## src/rtl/alarm_ring_ctrl.sv

```systemverilog
// Alarm sounder sequencer: rings on an alarm-time match, handles snooze/stop/timeout
// and gates the buzzer with a 1 s on / 1 s off cadence.
module alarm_ring_ctrl #(
    parameter int RING_SEC   = 60,
    parameter int SNOOZE_SEC = 300,
    parameter int MAX_SNOOZE = 3
) (
    input  logic       CLK,
    input  logic       RESET,
    input  logic       ALR_EN,
    input  logic       MATCH,
    input  logic       SEC_TICK,
    input  logic       SNZ_BTN,
    input  logic       STOP_BTN,
    output logic       BUZZ,
    output logic       RINGING,
    output logic       SNOOZING,
    output logic [1:0] SNZ_CNT
);

    typedef enum logic [1:0] {
        IDLE   = 2'd0,
        RING   = 2'd1,
        SNOOZE = 2'd2
    } state_t;

    localparam logic [8:0] RING_LAST   = 9'(RING_SEC - 1);
    localparam logic [8:0] SNOOZE_LAST = 9'(SNOOZE_SEC - 1);
    localparam logic [1:0] SNZ_MAX     = 2'(MAX_SNOOZE);

    state_t     state_r, state_s;
    logic [8:0] sec_cnt_r, sec_cnt_s;
    logic       beep_r, beep_s;
    logic [1:0] snz_cnt_r, snz_cnt_s;
    logic       match_last_r, snz_last_r, stop_last_r;
    logic       buzz_r, ringing_r, snoozing_r;
    logic       match_rise_s, snz_rise_s, stop_rise_s;

    assign match_rise_s = MATCH & ~match_last_r;
    assign snz_rise_s   = SNZ_BTN & ~snz_last_r;
    assign stop_rise_s  = STOP_BTN & ~stop_last_r;

    // Next-state logic; disarm overrides everything, then stop, snooze, tick.
    always_comb begin
        state_s   = state_r;
        sec_cnt_s = sec_cnt_r;
        beep_s    = beep_r;
        snz_cnt_s = snz_cnt_r;
        if (!ALR_EN) begin
            state_s   = IDLE;
            sec_cnt_s = 9'd0;
            beep_s    = 1'b0;
            snz_cnt_s = 2'd0;
        end else begin
            case (state_r)
                IDLE: begin
                    if (match_rise_s) begin
                        state_s   = RING;
                        sec_cnt_s = 9'd0;
                        snz_cnt_s = 2'd0;
                        beep_s    = 1'b1;
                    end else begin
                        state_s = IDLE;
                    end
                end
                RING: begin
                    if (stop_rise_s) begin
                        state_s = IDLE;
                    end else if (snz_rise_s && (snz_cnt_r < SNZ_MAX)) begin
                        state_s   = SNOOZE;
                        snz_cnt_s = snz_cnt_r + 2'd1;
                        sec_cnt_s = 9'd0;
                    end else if (SEC_TICK) begin
                        if (sec_cnt_r == RING_LAST) begin
                            state_s = IDLE;
                        end else begin
                            sec_cnt_s = sec_cnt_r + 9'd1;
                            beep_s    = ~beep_r;
                        end
                    end else begin
                        state_s = RING;
                    end
                end
                SNOOZE: begin
                    if (stop_rise_s) begin
                        state_s = IDLE;
                    end else if (SEC_TICK) begin
                        if (sec_cnt_r == SNOOZE_LAST) begin
                            state_s   = RING;
                            sec_cnt_s = 9'd0;
                            beep_s    = 1'b1;
                        end else begin
                            sec_cnt_s = sec_cnt_r + 9'd1;
                        end
                    end else begin
                        state_s = SNOOZE;
                    end
                end
                default: begin
                    state_s   = IDLE;
                    sec_cnt_s = 9'd0;
                    beep_s    = 1'b0;
                    snz_cnt_s = 2'd0;
                end
            endcase
        end
    end

    // State, counters, edge-detect history and registered outputs.
    always_ff @(posedge CLK or posedge RESET) begin
        if (RESET) begin
            state_r      <= IDLE;
            sec_cnt_r    <= 9'd0;
            beep_r       <= 1'b0;
            snz_cnt_r    <= 2'd0;
            match_last_r <= 1'b0;
            snz_last_r   <= 1'b0;
            stop_last_r  <= 1'b0;
            buzz_r       <= 1'b0;
            ringing_r    <= 1'b0;
            snoozing_r   <= 1'b0;
        end else begin
            state_r      <= state_s;
            sec_cnt_r    <= sec_cnt_s;
            beep_r       <= beep_s;
            snz_cnt_r    <= snz_cnt_s;
            match_last_r <= MATCH;
            snz_last_r   <= SNZ_BTN;
            stop_last_r  <= STOP_BTN;
            // Outputs are decoded from the next state so they track state_r exactly.
            buzz_r       <= (state_s == RING) & beep_s;
            ringing_r    <= (state_s == RING);
            snoozing_r   <= (state_s == SNOOZE);
        end
    end

    assign BUZZ     = buzz_r;
    assign RINGING  = ringing_r;
    assign SNOOZING = snoozing_r;
    assign SNZ_CNT  = snz_cnt_r;

endmodule

```

## config.mk

```make
export PLATFORM = asap7
export DESIGN_NAME = alarm_ring_ctrl
export DESIGN_NICKNAME = d
export VERILOG_FILES = /design/src/rtl/alarm_ring_ctrl.sv
export SDC_FILE = /design/constraint.sdc
export NUM_CORES = 1
export LEC_CHECK = 0
export BUFFER_PORTS_ARGS = -buffer_cell BUFx2_ASAP7_75t_R
export CAP_MARGIN = 20
export CORE_MARGIN = 0.75
export CORE_UTILIZATION = 57
export CORNER = TC
export DETAILED_ROUTE_END_ITERATION = 8
export PLACE_DENSITY = 0.84
export SYNTH_ARGS = -nofsm -noshare
export SYNTH_HDL_FRONTEND = slang
export SYNTH_SLANG_ARGS = --single-unit
```

## constraint.sdc

```tcl
# times in ps, capacitances in fF
create_clock -name CLK -period 332 [get_ports CLK]
set_clock_uncertainty 15 [all_clocks]
set_input_delay 66.4 -clock CLK [delete_from_list [all_inputs] [get_ports CLK]]
set_output_delay 66.4 -clock CLK [all_outputs]
set_load 5 [all_outputs]
```

==> Yosys cells after proc, flatten, opt, wreduce, memory -nomap -nowiden <==
Cells that the tools add are included.
Widths: inputs -> output; s select.
{ "word_totals": {"word_cells": 74, "regBits": 20} }
{ "op_classes": {"n_reduce_logical": 4, "muxes": 35, "n_addsub": 2, "bitwise_logic": 8, "n_eq_ne": 14, "order_cmp": 1} }
{ "op_table": {"columns": ["cell", "n"], "rows": [
  ["$mux 9", 9],
  ["$pmux 9 s3", 1],
  ["$mux 2", 12],
  ["$ne 3x3->1 const B", 5],
  ["$pmux 2 s3", 2],
  ["$mux 1", 10],
  ["$add 9x1->9 const B", 1],
  ["$eq 9x6->1 const B", 1],
  ["$eq 9x9->1 const B", 1],
  ["$ne 4x4->1 const B", 2],
  ["$reduce_and 6->1", 1],
  ["$and 1x1->1", 4],
  ["$eq 2x1->1 const B", 2],
  ["$eq 2x2->1 const B", 2],
  ["$not 1->1", 4],
  ["$reduce_and 4->1", 1],
  ["$pmux 1 s3", 1],
  ["$add 2x1->2 const B", 1],
  ["$logic_not 2->1", 1],
  ["$lt 2x2->1 const B", 1],
  ["$ne 2x2->1 const B", 1],
  ["$logic_and 1x1->1", 1]
]} }

==> Longest topological paths before layout <==
Gate-level depths: netlist of run 1.
{ "depth": {"ltp_word": 9, "mapped_depth": 7, "ltp_nobuf": 5} }

==> Worst setup path before layout of run 1 <==
OpenSTA, ideal clock, no wires.
{ "synth_path": {"kind": "register to register", "from": "reg snz_cnt_r[1], in the netlist SNZ_CNT[1]", "to": "reg sec_cnt_r[5]", "synth_period_minus_slack_ps": 310.2, "arrival_time_ps": 267.8, "n_path_buf": 1, "setup_ps": 27.4, "path_slack_ps": 21.8, "stages_incl_launch_ff": 7, "path_cell_list": "DFFASRHQNx1 -> OA211x2 -> OR5x1 -> OA211x2 -> BUFx6f -> OA221x2 -> OAI22x1"} }
{ "synth_between": {"elab_chain_cells": 6, "elab_cells_between_ends": 9} }
{ "synth_rtl": {"columns": ["item", "line_no", "text"], "rows": [
  ["start, declared", "34", "logic [1:0] snz_cnt_r, snz_cnt_s;"],
  ["start signal, assigned", "126", "snz_cnt_r <= snz_cnt_s;"],
  ["$lt 2x2->1 *", "69", "end else if (snz_rise_s && (snz_cnt_r < SNZ_MAX)) begin"],
  ["$logic_and 1x1->1 *", "69", null],
  ["$mux 9", "69", null],
  ["$mux 9", "67", "if (stop_rise_s) begin"],
  ["$pmux 9 s3", "55", "case (state_r)"],
  ["$mux 9", "49", "if (!ALR_EN) begin"],
  ["end signal, assigned", "124", "sec_cnt_r <= sec_cnt_s;"],
  ["end, declared", "32", "logic [8:0] sec_cnt_r, sec_cnt_s;"]
]} }
Mark *: on every way between the ends. The rest lies on a longest branch, timed or not. The select of a mux whose other input is x is not followed.
A chain may end at the register's enable or synchronous reset.

==> Worst setup path in the final report of run 1 <==
{ "layout_path": {"from": "reg snz_cnt_r[0], in the netlist SNZ_CNT[0]", "to": "reg sec_cnt_r[2]"} }
Same word-level chain as after synthesis.

==> results of run 1 <==
through the flow:
stage	cells	setup WS [ps]	total power, mW	hold slack, ps
floorplan	156	21.8	0.0652	41.0
global placement	212	13.2	0.0696	49.2
detailed placement	212	5.90	0.0700	49.2
CTS	215	14.4	0.0967	4.76
global route	215	5.08	0.101	1.04
finish	215	13.2	0.0965	4.71
layout make-up:
| type | instances | area share, % |
|---|---|---|
| well taps | 42 | 5.45 |
| flip-flops and latches | 18 | 30.4 |
| repair buffers | 22 | 7.85 |
| clock buffers | 3 | 0.973 |
| multi-input cells | 96 | 48.6 |
| tie cells | 18 | 3.50 |
| inverters | 16 | 3.24 |
critical path, cell delays in order, from the launching register on:
cell         delay (ps)
DFFASRHQNx1          76
OA211x2              42
OR5x1                49
OA211x2              47
BUFx3                31
AOI211x1             15
AO221x1              25
metal layers:
layer  share of wire [%]  up-vias  GRT usage, %
M7                     0        -             0
M6                     0        0             0
M5                   2.6        0          2.90
M4                    11       12          1.46
M3                    51      112          18.4
M2                    35      796          21.4
M1                     -      563             -
cell usage after synthesis:
cell type    count  area (um2)
AND2x2          11       0.962
AND3x1           8       0.700
AND4x1           2       0.204
AND5x1           4       0.467
AO21x1           7       0.612
AO221x1          4       0.583
AOI211x1         6        1.05
AOI21x1          5       0.583
BUFx2            2       0.146
BUFx4f           2       0.233
BUFx6f           4       0.583
DFFASRHQNx1     18        6.82
INVx1           15       0.656
INVx3            1      0.0729
NAND2x1          4       0.350
NAND3x1          2       0.321
NOR2x1           5       0.437
OA211x2          3       0.350
OA21x2           4       0.408
OA221x2          4       0.933
OA31x2           1       0.219
OAI21x1          3       0.350
OAI22x1          4       0.583
OR2x2            5       0.437
OR3x1            8       0.700
OR4x1            2       0.204
OR5x1            4       0.467
TIEHIx1          1      0.0437
flip-flops by register name, summed over array words and instances (netlist names):
register,cells
SNZ_CNT,2
match_last_r,1
state_r,2
sec_cnt_r,9
BUZZ,1
beep_r,1
snz_last_r,1
stop_last_r,1
kinds of logic (layout without fill, tap and decap cells):
kind of cell           count (synthesis)  after routing  share of synthesized area [%]
AO/OA/AOI/OAI                         41             41                           29.1
buffers and inverters                 24             41                           8.68
flip-flops                            18             18                           35.0
other                                  1             18                          0.225
AND/OR/NAND/NOR                       55             55                           26.9
power by group:
| part | switching (mW) | internal [mW] | leakage [nW] |
|---|---|---|---|
| sequential | 0.00168 | 0.0400 | 2.68 |
| clock | 0.0182 | 0.00945 | 0.205 |
| combinational | 0.0161 | 0.0111 | 13.0 |
| total | 0.0360 | 0.0605 | 15.9 |
final timing paths:
check                      cells past startpoint  slack (ps)                  endpoint                startpoint
max                                            6          13  sec_cnt_r[2]$_DFFE_PP0P_    SNZ_CNT[0]$_DFFE_PP0P_
min                                            1           5      snz_last_r$_DFF_PP0_                   SNZ_BTN
max reg2reg                                    6          13  sec_cnt_r[2]$_DFFE_PP0P_    SNZ_CNT[0]$_DFFE_PP0P_
min reg2reg                                    1          49  sec_cnt_r[8]$_DFFE_PP0P_  sec_cnt_r[8]$_DFFE_PP0P_
max in group asynchronous                      2         236     stop_last_r$_DFF_PP0_                     RESET
min in group asynchronous                      2          38  sec_cnt_r[4]$_DFFE_PP0P_                     RESET
layout by cell type, fill, tap and decap left out, drive strengths merged, types with 5 or more instances in the layout:
master,instances
AOI211,6
AND3,8
DFFASRHQN,18
TIEHI,18
AOI21,5
OR2,5
BUF,25
NOR2,5
AO21,7
AND2,11
INV,16
OR3,8
==> results.md, run 1 <==
* Die Ht at 7.35 um
* Post-CTS sizing at 0
* Max-slew headroom at 54.0%
* # fillers at 178
* CTS Sinks at 18
* Peak supply drop at 0.00285 V
* Maximum clock frequency at 3140 MHz
* Area of the multi-input gates at 10.9 um2
* Ant diodes at 0
* Die footprint at 53.9 um2
* H-tree levels at 1
* DR WL M3 at 175 um
* Initial DRC Count at 75
* Mapped Area at 19.5 um2
* First-pass GRT wire length at 611 um
* Via density at 6.90
* WL M4 at 36 um
* Syn avg cell area at 0.140 um2
* Max-slew violations at 0
* Port Buffers at 11
* RSZ-0062 raised after global routing: false
* Seq/Total Area, Yosys at 35.0%
* Clock Path Buffers at 2
* Crit path required time at 344 ps
* Detailed Route WL at 341 um
* Initial DRT Pass Iterations at 4
* Min Tclk post-route at 319 ps
* Final core occ at 67.9%
* Dpl hpwl at 276 um
* Worst-skew pair later-pin latency at 44 ps
* Routed Antenna Nets at 0
* Fin area at 22.5 um2
* Cells after Synth at 139
* Crit path launch type: flip-flop
* Fin crit share at 96.0%
* Root buf cell: BUFx2
* Register bit total from synthesis at 18
* Cell Area, Placed at 22.2 um2
* Die X at 7.35 um
* Std-Cell Rows at 21
* Clock transition at path regs at 29 ps
* Drt wl/cell at 1.59 um
* Final hold vios at 0
* Power Density at 4300 mW/mm2
* Area growth, synth to finish at 15.3%
* Grt ovf at 0
* Vias post-DR at 1483
* Nets@finish at 182
* CP Max Fanout at 7
* Critical path class: reg2reg
* Cell variety after synth at 28
* Status: complete, no violations
* Core footprint at 33.1 um2
* Critical path endpoint category: flip-flop
* WL M2 at 120 um
* Vias in the first global route at 1399
* Share of cells above drive strength 1 at 31.2%
* TritonCTS clock tree: done
* Hold crit path type: in2reg
* Gp weighted congestion at 0.505
* P_leak at 15.9 nW
* Synth warn at 1
* Setup TNS at 0 ps
* GRT Overall Usage at 9.04%
* Largest net degree at the start of global routing at 19
* CTS Buf Count at 3
* # IOs at 12
* DRC at 0
* Register area at 6.82 um2
* # Max-Cap Violations at 0
* Post-CTS Hold Buffers at 0
* Initial Utilization at 58.9%
* Least-Margin Pin Slew at 147 ps
* Worst endpoint data arrival time at 331 ps
* Setup repair bufs after CTS at 0
* # setup viols final at 0
(Power assumes the default switching activity.)
==> run 2: changes to the inputs <==
--- a/config.mk
+++ b/config.mk
@@ -12,6 +12,7 @@
 export CORNER = TC
 export DETAILED_ROUTE_END_ITERATION = 8
 export PLACE_DENSITY = 0.84
+export REMOVE_ABC_BUFFERS = 1
 export SYNTH_ARGS = -nofsm -noshare
 export SYNTH_HDL_FRONTEND = slang
 export SYNTH_SLANG_ARGS = --single-unit
==> results.md, run 2 (synthesis results as in run 1) <==
* GRT Overall Usage at 9.46% (was 9.04%)
* Initial Utilization at 58.9% (unchanged)
* CTS Sinks at 18 (unchanged)
* Critical path endpoint category: flip-flop (unchanged)
* Detailed Route WL at 368 um (was 341 um)
* Final hold vios at 0 (unchanged)
* Setup repair bufs after CTS at 0 (unchanged)
* Core footprint at 33.1 um2 (unchanged)
* Max-slew violations at 0 (unchanged)
* Routed Antenna Nets at 0 (unchanged)
* Die X at 7.35 um (unchanged)
* Hold crit path type: in2reg (unchanged)
* # fillers at 190 (was 178)
* Vias post-DR at 1531 (was 1483)
* Initial DRT Pass Iterations at 4 (unchanged)
* Dpl hpwl at 284 um (was 276 um)
* Area growth, synth to finish at 17.1% (was 15.3%)
* Clock Path Buffers at 2 (unchanged)
* CP Max Fanout at 11 (was 7)
* Worst endpoint data arrival time at 325 ps (was 331 ps)
* # Max-Cap Violations at 0 (unchanged)
* Initial DRC Count at 24 (was 75)
* Least-Margin Pin Slew at 153 ps (was 147 ps)
* Final core occ at 69.0% (was 67.9%)
* Die Ht at 7.35 um (unchanged)
* Gp weighted congestion at 0.500 (was 0.505)
* Max-slew headroom at 52.3% (was 54.0%)
* CP dominant cell by count: AND3x1 (was OA211x2)
* Status: complete, no violations (unchanged)
* H-tree levels at 1 (unchanged)
* Register area at 6.82 um2 (unchanged)
* Nets@finish at 184 (was 182)
* WL M4 at 36 um (unchanged)
* Std-Cell Rows at 21 (unchanged)
* Share of cells above drive strength 1 at 32.4% (was 31.2%)
* Crit path required time at 346 ps (was 344 ps)
* # setup viols final at 0 (unchanged)
* Setup TNS at 0 ps (unchanged)
* Fin crit share at 93.7% (was 96.0%)
* Largest net degree at the start of global routing at 19 (unchanged)
* Top Metal Used: M5 (unchanged)
* Die footprint at 53.9 um2 (unchanged)
* Port Buffers at 11 (unchanged)
* Crit-path cells: INVx1 > BUFx3 > OR3x1 > AND3x1 > AND3x1 > AO221x1 (was OA211x2 > OR5x1 > OA211x2 > BUFx3 > AOI211x1 > AO221x1)
* TritonCTS clock tree: done (unchanged)
* Root buf cell: BUFx2 (unchanged)
* Commonest non-fill, non-tap cells in the layout: 18 x DFFASRHQNx1, 18 x TIEHIx1, 15 x INVx1, 15 x BUFx2, 12 x BUFx3 (was 18 x DFFASRHQNx1, 18 x TIEHIx1, 15 x INVx1)
* CP peak stage delay at 97 ps (was 76 ps)
* Grt ovf at 0 (unchanged)
* RSZ-0062 raised after global routing: false (unchanged)
* Min Tclk post-route at 311 ps (was 319 ps)
* Worst-skew pair later-pin latency at 46 ps (was 44 ps)
* CTS Buf Count at 3 (unchanged)
* Max reg flops at 9 (unchanged)
* WL M2 at 119 um (was 120 um)
* Via density at 7.02 (was 6.90)
* Crit path launch type: flip-flop (unchanged)
* Critical path class: reg2reg (unchanged)
* DR WL M3 at 203 um (was 175 um)
* Drt wl/cell at 1.69 um (was 1.59 um)
* Pwr Total at 0.110 mW (was 0.0965 mW)
* # IOs at 12 (unchanged)
* Largest Register: sec_cnt_r (unchanged)
* Ant diodes at 0 (unchanged)
* Vias in the first global route at 1461 (was 1399)
* Peak supply drop at 0.00344 V (was 0.00285 V)
* Power Density at 4810 mW/mm2 (was 4300 mW/mm2)
* Area of the multi-input gates at 10.9 um2 (unchanged)
* Maximum clock frequency at 3220 MHz (was 3140 MHz)
* First-pass GRT wire length at 628 um (was 611 um)
* Clock transition at path regs at 33 ps (was 29 ps)
* P_leak at 16.4 nW (was 15.9 nW)
* DRC at 0 (unchanged)
* Slowest stage cell, crit path: DFFASRHQNx1 (unchanged)
run 2: changes by cell type in the layout (fill, tap and decap cells not counted), sizes merged:
cell | previous run | this run
BUF | 25 | 28
run 2: routing by layer:
layer,vias up,GRT usage [%]
M7,-,0
M6,0,0
M5,0,2.90
M4,11,1.38
M3,114,21.9
M2,838,19.6
M1,568,-
run 2: where the power goes:
group          internal [mW]  switching, mW
Sequential            0.0399        0.00153
Clock                 0.0194         0.0207
Combinational         0.0115         0.0167
Total                 0.0708         0.0389
run 2: through the flow:
stage	hold slack (ps)	setup slack [ps]	std cells	area (um2)
2_1_floorplan	41.0	1.23	148	19.3
3_3_place_gp	49.3	12.2	213	22.3
3_5_place_dp	48.4	7.65	213	22.3
4_1_cts	1.14	24.2	217	22.7
5_1_grt	0.362	10.5	218	22.8
6_report	4.58	21.0	218	22.8
run 2: worst max-delay path, delay by kind of cell (launching register included):
family          cells  cell delay (ps)
compound gates      1               32
buf+inv             2               54
flops               1               97
simple gates        3               93
run 2: final cells by class:
class                   instances  share of cell area (%)
repair buffers                 24                    8.44
flip-flops and latches         18                    29.9
clock buffers                   4                    1.73
multi-input cells              96                    47.9
well taps                      42                    5.37
tie cells                      18                    3.45
inverters                      16                    3.20
run 2: worst paths after layout:
check | start | cells past startpoint | slack [ps] | end
min in group asynchronous | RESET | 2 | 36 | SNZ_CNT[0]$_DFFE_PP0P_
setup / recovery | state_r[0]$_DFF_PP0_ | 6 | 21 | sec_cnt_r[2]$_DFFE_PP0P_
max in group asynchronous | RESET | 2 | 237 | sec_cnt_r[2]$_DFFE_PP0P_
setup reg to reg | state_r[0]$_DFF_PP0_ | 6 | 21 | sec_cnt_r[2]$_DFFE_PP0P_
hold reg to reg | sec_cnt_r[8]$_DFFE_PP0P_ | 1 | 46 | sec_cnt_r[8]$_DFFE_PP0P_
hold / removal | MATCH | 1 | 5 | match_last_r$_DFF_PP0_
run 2: timing repair:
item | 4_1_cts | 5_1_grt
endpoints found under the hold margin | 0 | 1
hold buffers | 0 | 1
endpoints found under the setup margin | 0 | 0
gates resized for setup | 0 | 0
==> run 3: changes to the inputs <==
--- a/config.mk
+++ b/config.mk
@@ -11,8 +11,10 @@
 export CORE_UTILIZATION = 57
 export CORNER = TC
 export DETAILED_ROUTE_END_ITERATION = 8
-export PLACE_DENSITY = 0.84
+export PLACE_DENSITY_LB_ADDON = 0.2
 export REMOVE_ABC_BUFFERS = 1
+export SLEW_MARGIN = 20
 export SYNTH_ARGS = -nofsm -noshare
 export SYNTH_HDL_FRONTEND = slang
 export SYNTH_SLANG_ARGS = --single-unit
+export TNS_END_PERCENT = 100
==> results.md, run 3 (synthesis results as in run 1) <==
* Crit path launch type: flip-flop (unchanged)
* Worst-skew pair later-pin latency at 45 ps (was 46 ps)
* Detailed Route WL at 361 um (was 368 um)
* Vias in the first global route at 1374 (was 1461)
* Critical path class: reg2reg (unchanged)
* # IOs at 12 (unchanged)
* # Max-Cap Violations at 0 (unchanged)
* Buf+Inv Stages, Crit Path at 1 (was 2)
* Worst endpoint data arrival time at 336 ps (was 325 ps)
* Dpl hpwl at 283 um (was 284 um)
* Clock Path Buffers at 2 (unchanged)
* Clock transition at path regs at 31 ps (was 33 ps)
* Vias post-DR at 1490 (was 1531)
* Port Buffers at 11 (unchanged)
* Maximum clock frequency at 3140 MHz (was 3220 MHz)
* Max-slew violations at 0 (unchanged)
* M2 Usage GRT at 21.3% (was 19.6%)
* M4 Resource Use GR at 1.70% (was 1.38%)
* Gp weighted congestion at 0.470 (was 0.500)
* Crit path required time at 349 ps (was 346 ps)
* Least-Margin Pin Slew at 155 ps (was 153 ps)
* Cell Area, Placed at 22.2 um2 (was 22.3 um2)
* CP Max Fanout at 7 (was 11)
* Status: complete, no violations (unchanged)
* Fin crit share at 96.0% (was 93.7%)
* Area of the multi-input gates at 10.9 um2 (unchanged)
* Initial DRC Count at 20 (was 24)
* Power Density at 4780 mW/mm2 (was 4810 mW/mm2)
* Drt wl/cell at 1.66 um (was 1.69 um)
* Peak supply drop at 0.00412 V (was 0.00344 V)
* Die X at 7.35 um (unchanged)
* Critical path endpoint category: flip-flop (unchanged)
* M3 Resource Use GR at 20.0% (was 21.9%)
* Post-CTS sizing at 0 (unchanged)
* Min Tclk post-route at 319 ps (was 311 ps)
* Fin area at 22.7 um2 (was 22.8 um2)
* Die footprint at 53.9 um2 (unchanged)
* Largest Register: sec_cnt_r (unchanged)
* Share of cells above drive strength 1 at 32.0% (was 32.4%)
* H-tree levels at 1 (unchanged)
* Die Ht at 7.35 um (unchanged)
* Top Family by Delay on Critical Path: compound AO/OA/AOI/OAI gates (was flip-flops)
* Initial Utilization at 58.9% (unchanged)
* Nets@finish at 183 (was 184)
* Pwr Total at 0.109 mW (was 0.110 mW)
* Final hold vios at 0 (unchanged)
* Core footprint at 33.1 um2 (unchanged)
* CTS Buf Count at 3 (unchanged)
* Max reg flops at 9 (unchanged)
* Area growth, synth to finish at 16.6% (was 17.1%)
* Crit-path cells: OA211x2 > OR5x1 > OA211x2 > BUFx3 > AOI211x1 > AO221x1 (was INVx1 > BUFx3 > OR3x1 > AND3x1 > AND3x1 > AO221x1)
* CP dominant cell by count: OA211x2 (was AND3x1)
* Hold crit path type: in2reg (unchanged)
* GRT busiest layer: M2 (was M3)
* P_leak at 16.2 nW (was 16.4 nW)
* TritonCTS clock tree: done (unchanged)
* Final core occ at 68.7% (was 69.0%)
* Setup repair bufs after CTS at 0 (unchanged)
* Routed Antenna Nets at 0 (unchanged)
* Via density at 6.87 (was 7.02)
* CP peak stage delay at 78 ps (was 97 ps)
* Commonest non-fill, non-tap cells in the layout: 18 x DFFASRHQNx1, 18 x TIEHIx1, 15 x INVx1, 15 x BUFx2 (was 18 x DFFASRHQNx1, 18 x TIEHIx1, 15 x INVx1, 15 x BUFx2, 12 x BUFx3)
* First-pass GRT wire length at 620 um (was 628 um)
* Root buf cell: BUFx2 (unchanged)
* Setup TNS at 0 ps (unchanged)
* Register area at 6.82 um2 (unchanged)
* # fillers at 180 (was 190)
* GRT Overall Usage at 9.33% (was 9.46%)
* Largest net degree at the start of global routing at 19 (unchanged)
* RSZ-0062 raised after global routing: false (unchanged)
* R2R setup slack at 13 ps (was 21 ps)
* CTS Sinks at 18 (unchanged)
* Std-Cell Rows at 21 (unchanged)
* Ant diodes at 0 (unchanged)
* Initial DRT Pass Iterations at 3 (was 4)
* DRC at 0 (unchanged)
* # setup viols final at 0 (unchanged)
* Slowest stage cell, crit path: DFFASRHQNx1 (unchanged)
* Grt ovf at 0 (unchanged)
* Max-slew headroom at 51.5% (was 52.3%)
==> run 3: cell types whose count changed in the layout (fill, tap and decap cells not counted), sizes merged <==
| cell | previous run | this run |
|---|---|---|
| BUF | 28 | 27 |
==> run 3: what timing repair did <==
item	in CTS	in global routing
hold buffers	0	1
endpoints found under the setup margin	0	0
endpoints found under the hold margin	0	1
==> run 3: cell type report <==
cell class | instances | share of cell area (%)
Inverter | 16 | 3.21
Clock buffer | 4 | 1.73
Tap cell | 42 | 5.39
Timing Repair Buffer | 23 | 8.09
Tie cell | 18 | 3.47
Multi-Input combinational cell | 96 | 48.1
Sequential cell | 18 | 30.0
==> run 3: layer usage <==
metal  wire [um]  share of wire, %
M2           137                38
M3           187                52
M4            24               6.6
M5            10               2.8
M6             0                 0
M7             0                 0
==> run 3: power by group <==
part	switching [mW]	internal [mW]
Combinational	0.0165	0.0114
Clock	0.0197	0.0194
Sequential	0.00161	0.0400
Total	0.0378	0.0708
==> run 3: worst register-to-register path, stage delays in order (launching register included) <==
cell and delay, ps:
DFFASRHQNx1 78, OA211x2 45, OR5x1 47, OA211x2 47
BUFx3 33, AOI211x1 16, AO221x1 24
==> run 3: final timing paths <==
check | from | to | depth (start not counted)
worst max-delay path | SNZ_CNT[1]$_DFFE_PP0P_ | sec_cnt_r[2]$_DFFE_PP0P_ | 6
worst min-delay path | MATCH | match_last_r$_DFF_PP0_ | 1
worst max register to register | SNZ_CNT[1]$_DFFE_PP0P_ | sec_cnt_r[2]$_DFFE_PP0P_ | 6
worst min register to register | sec_cnt_r[8]$_DFFE_PP0P_ | sec_cnt_r[8]$_DFFE_PP0P_ | 1
max in group asynchronous | RESET | state_r[0]$_DFF_PP0_ | 2
min in group asynchronous | RESET | snz_last_r$_DFF_PP0_ | 2
==> run 3: metrics by stage <==
step	cells	setup WS (ps)	hold WS [ps]
detailed placement	212	9.03	50.7
global route	217	6.90	1.72
global placement	212	11.9	48.6
finish	217	13.4	4.88
floorplan	148	1.23	41.0
CTS	216	16.5	2.75
